==> src/rtl/usb_pkg.sv <==
// usb_pkg: state encodings and ping-pong buffer geometry shared by the USB receive and transmit paths.
package usb_pkg;

    localparam int USB_BLOCK_LEN   = 126;
    localparam int USB_START_ADDR1 = 0;
    localparam int USB_START_ADDR2 = 126;

    typedef enum logic [2:0] {
        CHECK_RXF,
        RD_LOW,
        WRITE,
        RD_HIGH,
        BLOCK_DONE
    } rx_state_e;

    typedef enum logic [1:0] {
        ST_IDLE,
        ST_LOW,
        ST_WR,
        ST_HIGH
    } strobe_e;

endpackage

==> src/rtl/usb_fifo_receiver_if.sv <==
// usb_fifo_receiver_if: FT245 FIFO pins plus receive-buffer write port; master = the receiver.
interface usb_fifo_receiver_if;

    logic       ENA;
    logic       RXF;
    logic [7:0] D_USBRECV;
    logic       RD_USBRECV;
    logic       WCLK_USBBUFF;
    logic       WE_USBBUFF;
    logic [7:0] WADDR_USBBUFF;
    logic [7:0] D_USBBUFF;
    logic       BUFFREADY_USBRECV;
    logic       TIMEOUT_USBRECV;

    modport master (
        input  ENA, RXF, D_USBRECV,
        output RD_USBRECV, WCLK_USBBUFF, WE_USBBUFF, WADDR_USBBUFF, D_USBBUFF,
        output BUFFREADY_USBRECV, TIMEOUT_USBRECV
    );

    modport slave (
        output ENA, RXF, D_USBRECV,
        input  RD_USBRECV, WCLK_USBBUFF, WE_USBBUFF, WADDR_USBBUFF, D_USBBUFF,
        input  BUFFREADY_USBRECV, TIMEOUT_USBRECV
    );

endinterface

==> src/rtl/usb_fifo_read_strobe.sv <==
// usb_fifo_read_strobe: RD# low/high timing for one FIFO read; sample_o marks the last low cycle, done_o the last high cycle.
module usb_fifo_read_strobe
    import usb_pkg::*;
#(
    parameter int RD_LOW_CYC  = 4,
    parameter int RD_HIGH_CYC = 2
) (
    input  logic CLK,
    input  logic RST,
    input  logic start_i,
    output logic rd_n_o,
    output logic sample_o,
    output logic done_o
);

    strobe_e    phase_q;
    logic [7:0] cnt_q;

    assign sample_o = (phase_q == ST_LOW) && (cnt_q == 8'(RD_LOW_CYC - 1));
    assign done_o   = (phase_q == ST_HIGH) && (cnt_q == 8'(RD_HIGH_CYC - 1));

    always_ff @(posedge CLK or posedge RST) begin
        if (RST) begin
            phase_q <= ST_IDLE;
            cnt_q   <= 8'd0;
            rd_n_o  <= 1'b1;
        end else begin
            case (phase_q)
                ST_IDLE: if (start_i) begin
                    rd_n_o  <= 1'b0;
                    cnt_q   <= 8'd0;
                    phase_q <= ST_LOW;
                end
                ST_LOW: begin
                    cnt_q <= cnt_q + 8'd1;
                    if (sample_o) phase_q <= ST_WR;
                end
                ST_WR: begin
                    rd_n_o  <= 1'b1;
                    cnt_q   <= 8'd0;
                    phase_q <= ST_HIGH;
                end
                ST_HIGH: begin
                    cnt_q <= cnt_q + 8'd1;
                    if (done_o) phase_q <= ST_IDLE;
                end
            endcase
        end
    end

endmodule

==> src/rtl/usb_fifo_receiver.sv <==
// usb_fifo_receiver: drains an FT245-style USB FIFO into a 2-half ping-pong receive buffer.
// Define USB_RECV_TIMEOUT_EN to discard partial blocks after TIMEOUT_CYC idle cycles.
module usb_fifo_receiver
    import usb_pkg::*;
#(
    parameter int BLOCK_LEN   = USB_BLOCK_LEN,
    parameter int START_ADDR1 = USB_START_ADDR1,
    parameter int START_ADDR2 = USB_START_ADDR2,
    parameter int RD_LOW_CYC  = 4,
    parameter int RD_HIGH_CYC = 2
`ifdef USB_RECV_TIMEOUT_EN
    ,
    parameter int TIMEOUT_CYC = 65535
`endif
) (
    input logic CLK,
    input logic RST,
    usb_fifo_receiver_if.master bus
);

    rx_state_e  state_q;
    logic [7:0] cnt_q;
    logic [7:0] waddr_q;
    logic [7:0] data_q;
    logic       we_q;
    logic       bufrdy_q;
    logic       half_q;
    logic       start;
    logic       sample;
    logic       done;
    logic       rd_n;

    assign start = (state_q == CHECK_RXF) && bus.ENA && !bus.RXF;

    // The strobe runs in lockstep with RD_LOW/WRITE/RD_HIGH below.
    usb_fifo_read_strobe #(
        .RD_LOW_CYC (RD_LOW_CYC),
        .RD_HIGH_CYC(RD_HIGH_CYC)
    ) u_strobe (
        .CLK     (CLK),
        .RST     (RST),
        .start_i (start),
        .rd_n_o  (rd_n),
        .sample_o(sample),
        .done_o  (done)
    );

`ifdef USB_RECV_TIMEOUT_EN
    logic [15:0] idle_q;
    logic        tmo_q;
    assign bus.TIMEOUT_USBRECV = tmo_q;
`else
    assign bus.TIMEOUT_USBRECV = 1'b0;
`endif

    always_ff @(posedge CLK or posedge RST) begin
        if (RST) begin
            state_q  <= CHECK_RXF;
            cnt_q    <= 8'd0;
            waddr_q  <= 8'(START_ADDR1);
            data_q   <= 8'd0;
            we_q     <= 1'b0;
            bufrdy_q <= 1'b0;
            half_q   <= 1'b1;
`ifdef USB_RECV_TIMEOUT_EN
            idle_q   <= 16'd0;
            tmo_q    <= 1'b0;
`endif
        end else begin
            we_q <= 1'b0;
            case (state_q)
                CHECK_RXF: if (start) state_q <= RD_LOW;
                RD_LOW: if (sample) begin
                    data_q  <= bus.D_USBRECV;
                    we_q    <= 1'b1;
                    state_q <= WRITE;
                end
                WRITE: state_q <= RD_HIGH;
                RD_HIGH: if (done) begin
                    if (cnt_q == 8'(BLOCK_LEN - 1)) begin
                        state_q <= BLOCK_DONE;
                    end else begin
                        cnt_q   <= cnt_q + 8'd1;
                        waddr_q <= waddr_q + 8'd1;
                        state_q <= CHECK_RXF;
                    end
                end
                BLOCK_DONE: begin
                    bufrdy_q <= half_q;
                    half_q   <= !half_q;
                    cnt_q    <= 8'd0;
                    waddr_q  <= half_q ? 8'(START_ADDR2) : 8'(START_ADDR1);
                    state_q  <= CHECK_RXF;
                end
            endcase
`ifdef USB_RECV_TIMEOUT_EN
            // Only counts while a partial block is parked; CHECK_RXF never touches cnt/waddr in the case above.
            tmo_q <= 1'b0;
            if ((state_q == CHECK_RXF) && !start && (cnt_q != 8'd0)) begin
                idle_q <= idle_q + 16'd1;
                if (idle_q == 16'(TIMEOUT_CYC - 1)) begin
                    idle_q  <= 16'd0;
                    cnt_q   <= 8'd0;
                    waddr_q <= half_q ? 8'(START_ADDR1) : 8'(START_ADDR2);
                    tmo_q   <= 1'b1;
                end
            end else begin
                idle_q <= 16'd0;
            end
`endif
        end
    end

    assign bus.RD_USBRECV        = rd_n;
    assign bus.WCLK_USBBUFF      = CLK;
    assign bus.WE_USBBUFF        = we_q;
    assign bus.WADDR_USBBUFF     = waddr_q;
    assign bus.D_USBBUFF         = data_q;
    assign bus.BUFFREADY_USBRECV = bufrdy_q;

endmodule

==> src/flat_wrapper.sv <==
// flat-port wrapper written by rule: the top's interface ports become plain ports
module usb_fifo_receiver_flat import usb_pkg::*;
#(
    parameter int BLOCK_LEN   = USB_BLOCK_LEN,
    parameter int START_ADDR1 = USB_START_ADDR1,
    parameter int START_ADDR2 = USB_START_ADDR2,
    parameter int RD_LOW_CYC  = 4,
    parameter int RD_HIGH_CYC = 2

)
  (CLK, RST, bus_ENA, bus_RXF, bus_D_USBRECV, bus_RD_USBRECV, bus_WCLK_USBBUFF, bus_WE_USBBUFF, bus_WADDR_USBBUFF, bus_D_USBBUFF, bus_BUFFREADY_USBRECV, bus_TIMEOUT_USBRECV);
  usb_fifo_receiver_if bus_i ();
  input logic CLK;
  input logic RST;
  input wire logic [$bits(bus_i.ENA)-1:0] bus_ENA;
  input wire logic [$bits(bus_i.RXF)-1:0] bus_RXF;
  input wire logic [$bits(bus_i.D_USBRECV)-1:0] bus_D_USBRECV;
  output wire logic [$bits(bus_i.RD_USBRECV)-1:0] bus_RD_USBRECV;
  output wire logic [$bits(bus_i.WCLK_USBBUFF)-1:0] bus_WCLK_USBBUFF;
  output wire logic [$bits(bus_i.WE_USBBUFF)-1:0] bus_WE_USBBUFF;
  output wire logic [$bits(bus_i.WADDR_USBBUFF)-1:0] bus_WADDR_USBBUFF;
  output wire logic [$bits(bus_i.D_USBBUFF)-1:0] bus_D_USBBUFF;
  output wire logic [$bits(bus_i.BUFFREADY_USBRECV)-1:0] bus_BUFFREADY_USBRECV;
  output wire logic [$bits(bus_i.TIMEOUT_USBRECV)-1:0] bus_TIMEOUT_USBRECV;
  assign bus_i.ENA = bus_ENA;
  assign bus_i.RXF = bus_RXF;
  assign bus_i.D_USBRECV = bus_D_USBRECV;
  assign bus_RD_USBRECV = bus_i.RD_USBRECV;
  assign bus_WCLK_USBBUFF = bus_i.WCLK_USBBUFF;
  assign bus_WE_USBBUFF = bus_i.WE_USBBUFF;
  assign bus_WADDR_USBBUFF = bus_i.WADDR_USBBUFF;
  assign bus_D_USBBUFF = bus_i.D_USBBUFF;
  assign bus_BUFFREADY_USBRECV = bus_i.BUFFREADY_USBRECV;
  assign bus_TIMEOUT_USBRECV = bus_i.TIMEOUT_USBRECV;
  usb_fifo_receiver #(.BLOCK_LEN(BLOCK_LEN), .START_ADDR1(START_ADDR1), .START_ADDR2(START_ADDR2), .RD_LOW_CYC(RD_LOW_CYC), .RD_HIGH_CYC(RD_HIGH_CYC)) u_core (.CLK(CLK), .RST(RST), .bus(bus_i));
endmodule
==> config.mk <==
export PLATFORM = ihp-sg13g2
export DESIGN_NAME = usb_fifo_receiver_flat
export DESIGN_NICKNAME = d
export VERILOG_FILES = /design/src/rtl/usb_pkg.sv /design/src/rtl/usb_fifo_receiver_if.sv /design/src/rtl/usb_fifo_read_strobe.sv /design/src/rtl/usb_fifo_receiver.sv /design/src/flat_wrapper.sv
export SDC_FILE = /design/constraint.sdc
export NUM_CORES = 1
export LEC_CHECK = 0
export ABC_AREA = 1
export BUFFER_PORTS_ARGS = -buffer_cell sg13g2_buf_2
export CAP_MARGIN = 20
export CORE_MARGIN = 20
export CORE_UTILIZATION = 40
export DETAILED_ROUTE_END_ITERATION = 8
export PLACE_DENSITY = 0.69
export SLEW_MARGIN = 20
export SYNTH_ARGS = -nofsm -noshare
export SYNTH_HDL_FRONTEND = slang
export SYNTH_SLANG_ARGS = --single-unit
==> constraint.sdc <==
create_clock -name CLK -period 1.3 [get_ports CLK]
set_input_delay 0.26 -clock CLK [delete_from_list [all_inputs] [get_ports CLK]]
set_output_delay 0.26 -clock CLK [all_outputs]
set_load 0.005 [all_outputs]
==> metrics <==
status=complete, no violations; Core Box Area=0.008709 sq mm; unrepaired setup endpoints after global routing=no; slew margin rel.=0.9099; Post-synth top cells=dfrbpq_1 (41), nand2_1 (37), nor2_1 (27); routed length per instance=20.55 um; largest net degree at the start of global routing=9; Cell variety after synth=25; footprint of the multi-input gates=0.001477 sq mm; die height=136.5 um; Clock Skews=6.308 ps; First-pass DRT Iterations=4; Slowest-stage cell, CP=buf_4; cell mode on critical path=buf_4; count leader, synth=dfrbpq_1; worst-path fanout max=8; DIE WIDTH=136.5 um; Hold Crit Class=in2reg; Initial Util=0.4273; H-Tree Depth=3; nets=301; Power Density=538.0 mW/mm^2; Primary FF master, synth=dfrbpq_1; routed vias=1,630; fillers=508; global-route wire length before repair=9.640 mm; R2R cell count=8; synthesized net count=248; Comb power frac=0.015; routed vias/inst=5.563; compound-gate portion of the synthesized area=0.08630; Startpoint Class=clock port; RR Endpoint=u_core.bus.WADDR_USBBUFF[4]; Setup Crit Path Kind=clk2out; Flop pwr share=0.727; final hold viol count=0; setup TNS=0 ps; area share of the largest cell type after synthesis=0.5397; area leader, netlist=dfrbpq_1; max-fanout violation count=0; Yosys reg bits=41; Final Worst Setup Slack=132.0 ps; Mapped Cells=236; vias in the first global route=1,626; Yosys Warn Count=1; Clock Path Buffers=2; Post-Syn Area=0.003721 sq mm; Int Power=1962 uW; CTS tree=built; top cells by area, synth=dfrbpq_1 (54%), nand2_1 (7.2%), nor2_1 (5.3%); routability cong.=0.5012; switching power=327.1 uW; Worst R2R Start=u_core.u_strobe.phase_q[0]; minimum clock period after layout=1168 ps; hold_sp=bus_D_USBRECV[0]; Fmax=861.9 MHz; Final Slew Violations=0; Largest stage delay, worst path=90 ps; DRC viols=0; Die Area=0.01862 sq mm; FF/Latch Area=0.002009 sq mm; CTS clk-pin slew, worst paths=40 ps; sequential share of the synthesized area=0.5397; tap cells=0; cts bufs inserted=9; Placement Setup Slack=88.92 ps; CP Data Arrival Time=910 ps; Root Buffer=buf_4; placed cells=276; Post-Layout Cell Count=293; Hold Buf Count CTS=0; worst-skew pair later-pin latency=230 ps; share of cells above drive strength 1=0.1809; total routed wirelength=6.020 mm; Setup-failing EPs final=0; crit-path cells=buf_4 -> buf_4 -> buf_2; Final Cycle Share=0.8985; drt initial violations=115; syn_area_per_cell=15.77 sq um; Rows=24; combinational family with the most area after synthesis=simple AND/OR/NAND/NOR gates; XOR/XNOR share of the synthesized area=0.01560; Tightest Pin Transition=226.0 ps; WP data required=1040 ps; fraction of the mapped netlist area in simple logic gates=0.2560; antenna violations before repair=0; Post-DRT Antenna Nets=0; grt ovf=0; Ports=33; max cap viols=0; clock network fraction of design power=0.258; Tot GR Track Use=0.04711; Worst VDD drop=6.397 mV; multiplexer area fraction after synthesis=0.03901; Hold EP=u_core.bus.D_USBBUFF[0]; sw frac=0.1429; Crit. End Element=output pin; Antenna Cells=0; Final HPWL DP=4.689 mm; Port Buffers=31; synth-to-layout area growth=14.33%; WHS Path Cells=2; Reg2Reg Setup Slack=140 ps; LEAKAGE=0.3013 uW; start point of the critical path=CLK
==> how the worst max path moves through the flow <==
| stage | end | depth (start not counted) |
|---|---|---|
| 5_1_grt | u_core.bus.WADDR_USBBUFF[4] | 8 |
| 3_5_place_dp | u_core.cnt_q[5] | 8 |
| 6_report | bus_WCLK_USBBUFF | 3 |
| 4_1_cts | u_core.cnt_q[5] | 8 |
| 2_1_floorplan | u_core.bus.BUFFREADY_USBRECV | 1 |
| 3_3_place_gp | u_core.cnt_q[5] | 8 |
==> repair_timing <==
| action | CTS | global route |
|---|---|---|
| endpoints found under the hold margin | 0 | 0 |
| endpoints found under the setup margin | 0 | 11 |
| resized for setup | 0 | 1 |
| setup buffers | 0 | 2 |
==> metrics by stage <==
| stage | power [uW] | utilization | area (sq um) | hold slack [ps] |
|---|---|---|---|---|
| 5_1_grt | 2354 | 0.4885 | 4255 | 196.3 |
| 4_1_cts | 2305 | 0.4867 | 4238 | 214.7 |
| 3_5_place_dp | 1741 | 0.4679 | 4075 | 284.3 |
| 3_3_place_gp | 1741 | 0.4679 | 4075 | 273.1 |
| 6_report | 2289 | 0.4885 | 4255 | 222.9 |
| 2_1_floorplan | 1714 | - | 3721 | 261.4 |
==> registers in the layout, summed over array words and instances (netlist names) <==
signal,count
u_core.bus.BUFFREADY_USBRECV,1
u_core.bus.D_USBBUFF,8
u_core.bus.WADDR_USBBUFF,8
u_core.bus.WE_USBBUFF,1
u_core.cnt_q,8
u_core.half_q,1
u_core.state_q,3
u_core.u_strobe.cnt_q,8
u_core.u_strobe.phase_q,2
u_core.u_strobe.rd_n_o,1
==> layer usage <==
layer   routed length, um  track usage  vias to the layer above
Metal5                  0            0                        -
Metal4                 31            0                        0
Metal3               2415      0.07183                        9
Metal2               3572       0.1226                      716
Metal1                  -            -                      905
==> area by class of cell <==
type / count / share of cell area
Sequential cell: 41 / 0.4721
Inverter: 25 / 0.03326
Clock inverter: 6 / 0.007676
Clock buffer: 10 / 0.03284
Multi-Input combinational cell: 162 / 0.3471
Tie cell: 1 / 0.001706
Timing Repair Buffer: 48 / 0.1053
==> cell usage in the layout (no fill, tap or decap), types with 4 or more instances in the layout <==
cell type  Yosys  routed
buf_4          0      10
dfrbpq_1      41      41
buf_1          3      12
inv_1         24      30
nor3_1         4       4
mux2_1         8       8
nor2_1        27      27
nor2b_1        7       7
nor2_2         4       4
nand2b_1       8       8
a21oi_1       18      18
nand3_1       21      21
nand2_1       37      37
o21ai_1       16      16
buf_2          2      34
==> cells by family after synthesis <==
| family | after synthesis |
|---|---|
| other | 1 |
| and+or+nand+nor | 115 |
| muxes | 8 |
| AOI/OAI and AO/OA | 35 |
| buffers and inverters | 32 |
| DFF | 41 |
| xor gates and xnor gates | 4 |
==> power by group through the flow <==
| stage | combinational (uW) | clock (uW) | sequential (uW) |
|---|---|---|---|
| after floorplan | 13.6 | 14.5 | 1690 |
| after global placement | 35.2 | 20.5 | 1690 |
| after detailed placement | 35.4 | 20.5 | 1690 |
| after CTS | 35.5 | 606 | 1660 |
| after global routing | 37.9 | 655 | 1660 |
| final | 35.0 | 590 | 1660 |
==> worst max-delay path: cells and delay by family <==
| family | cells | cell delay, ps |
|---|---|---|
| buffers and inverters | 3 | 260 |
Note: power is estimated with default switching activity, not from simulation.
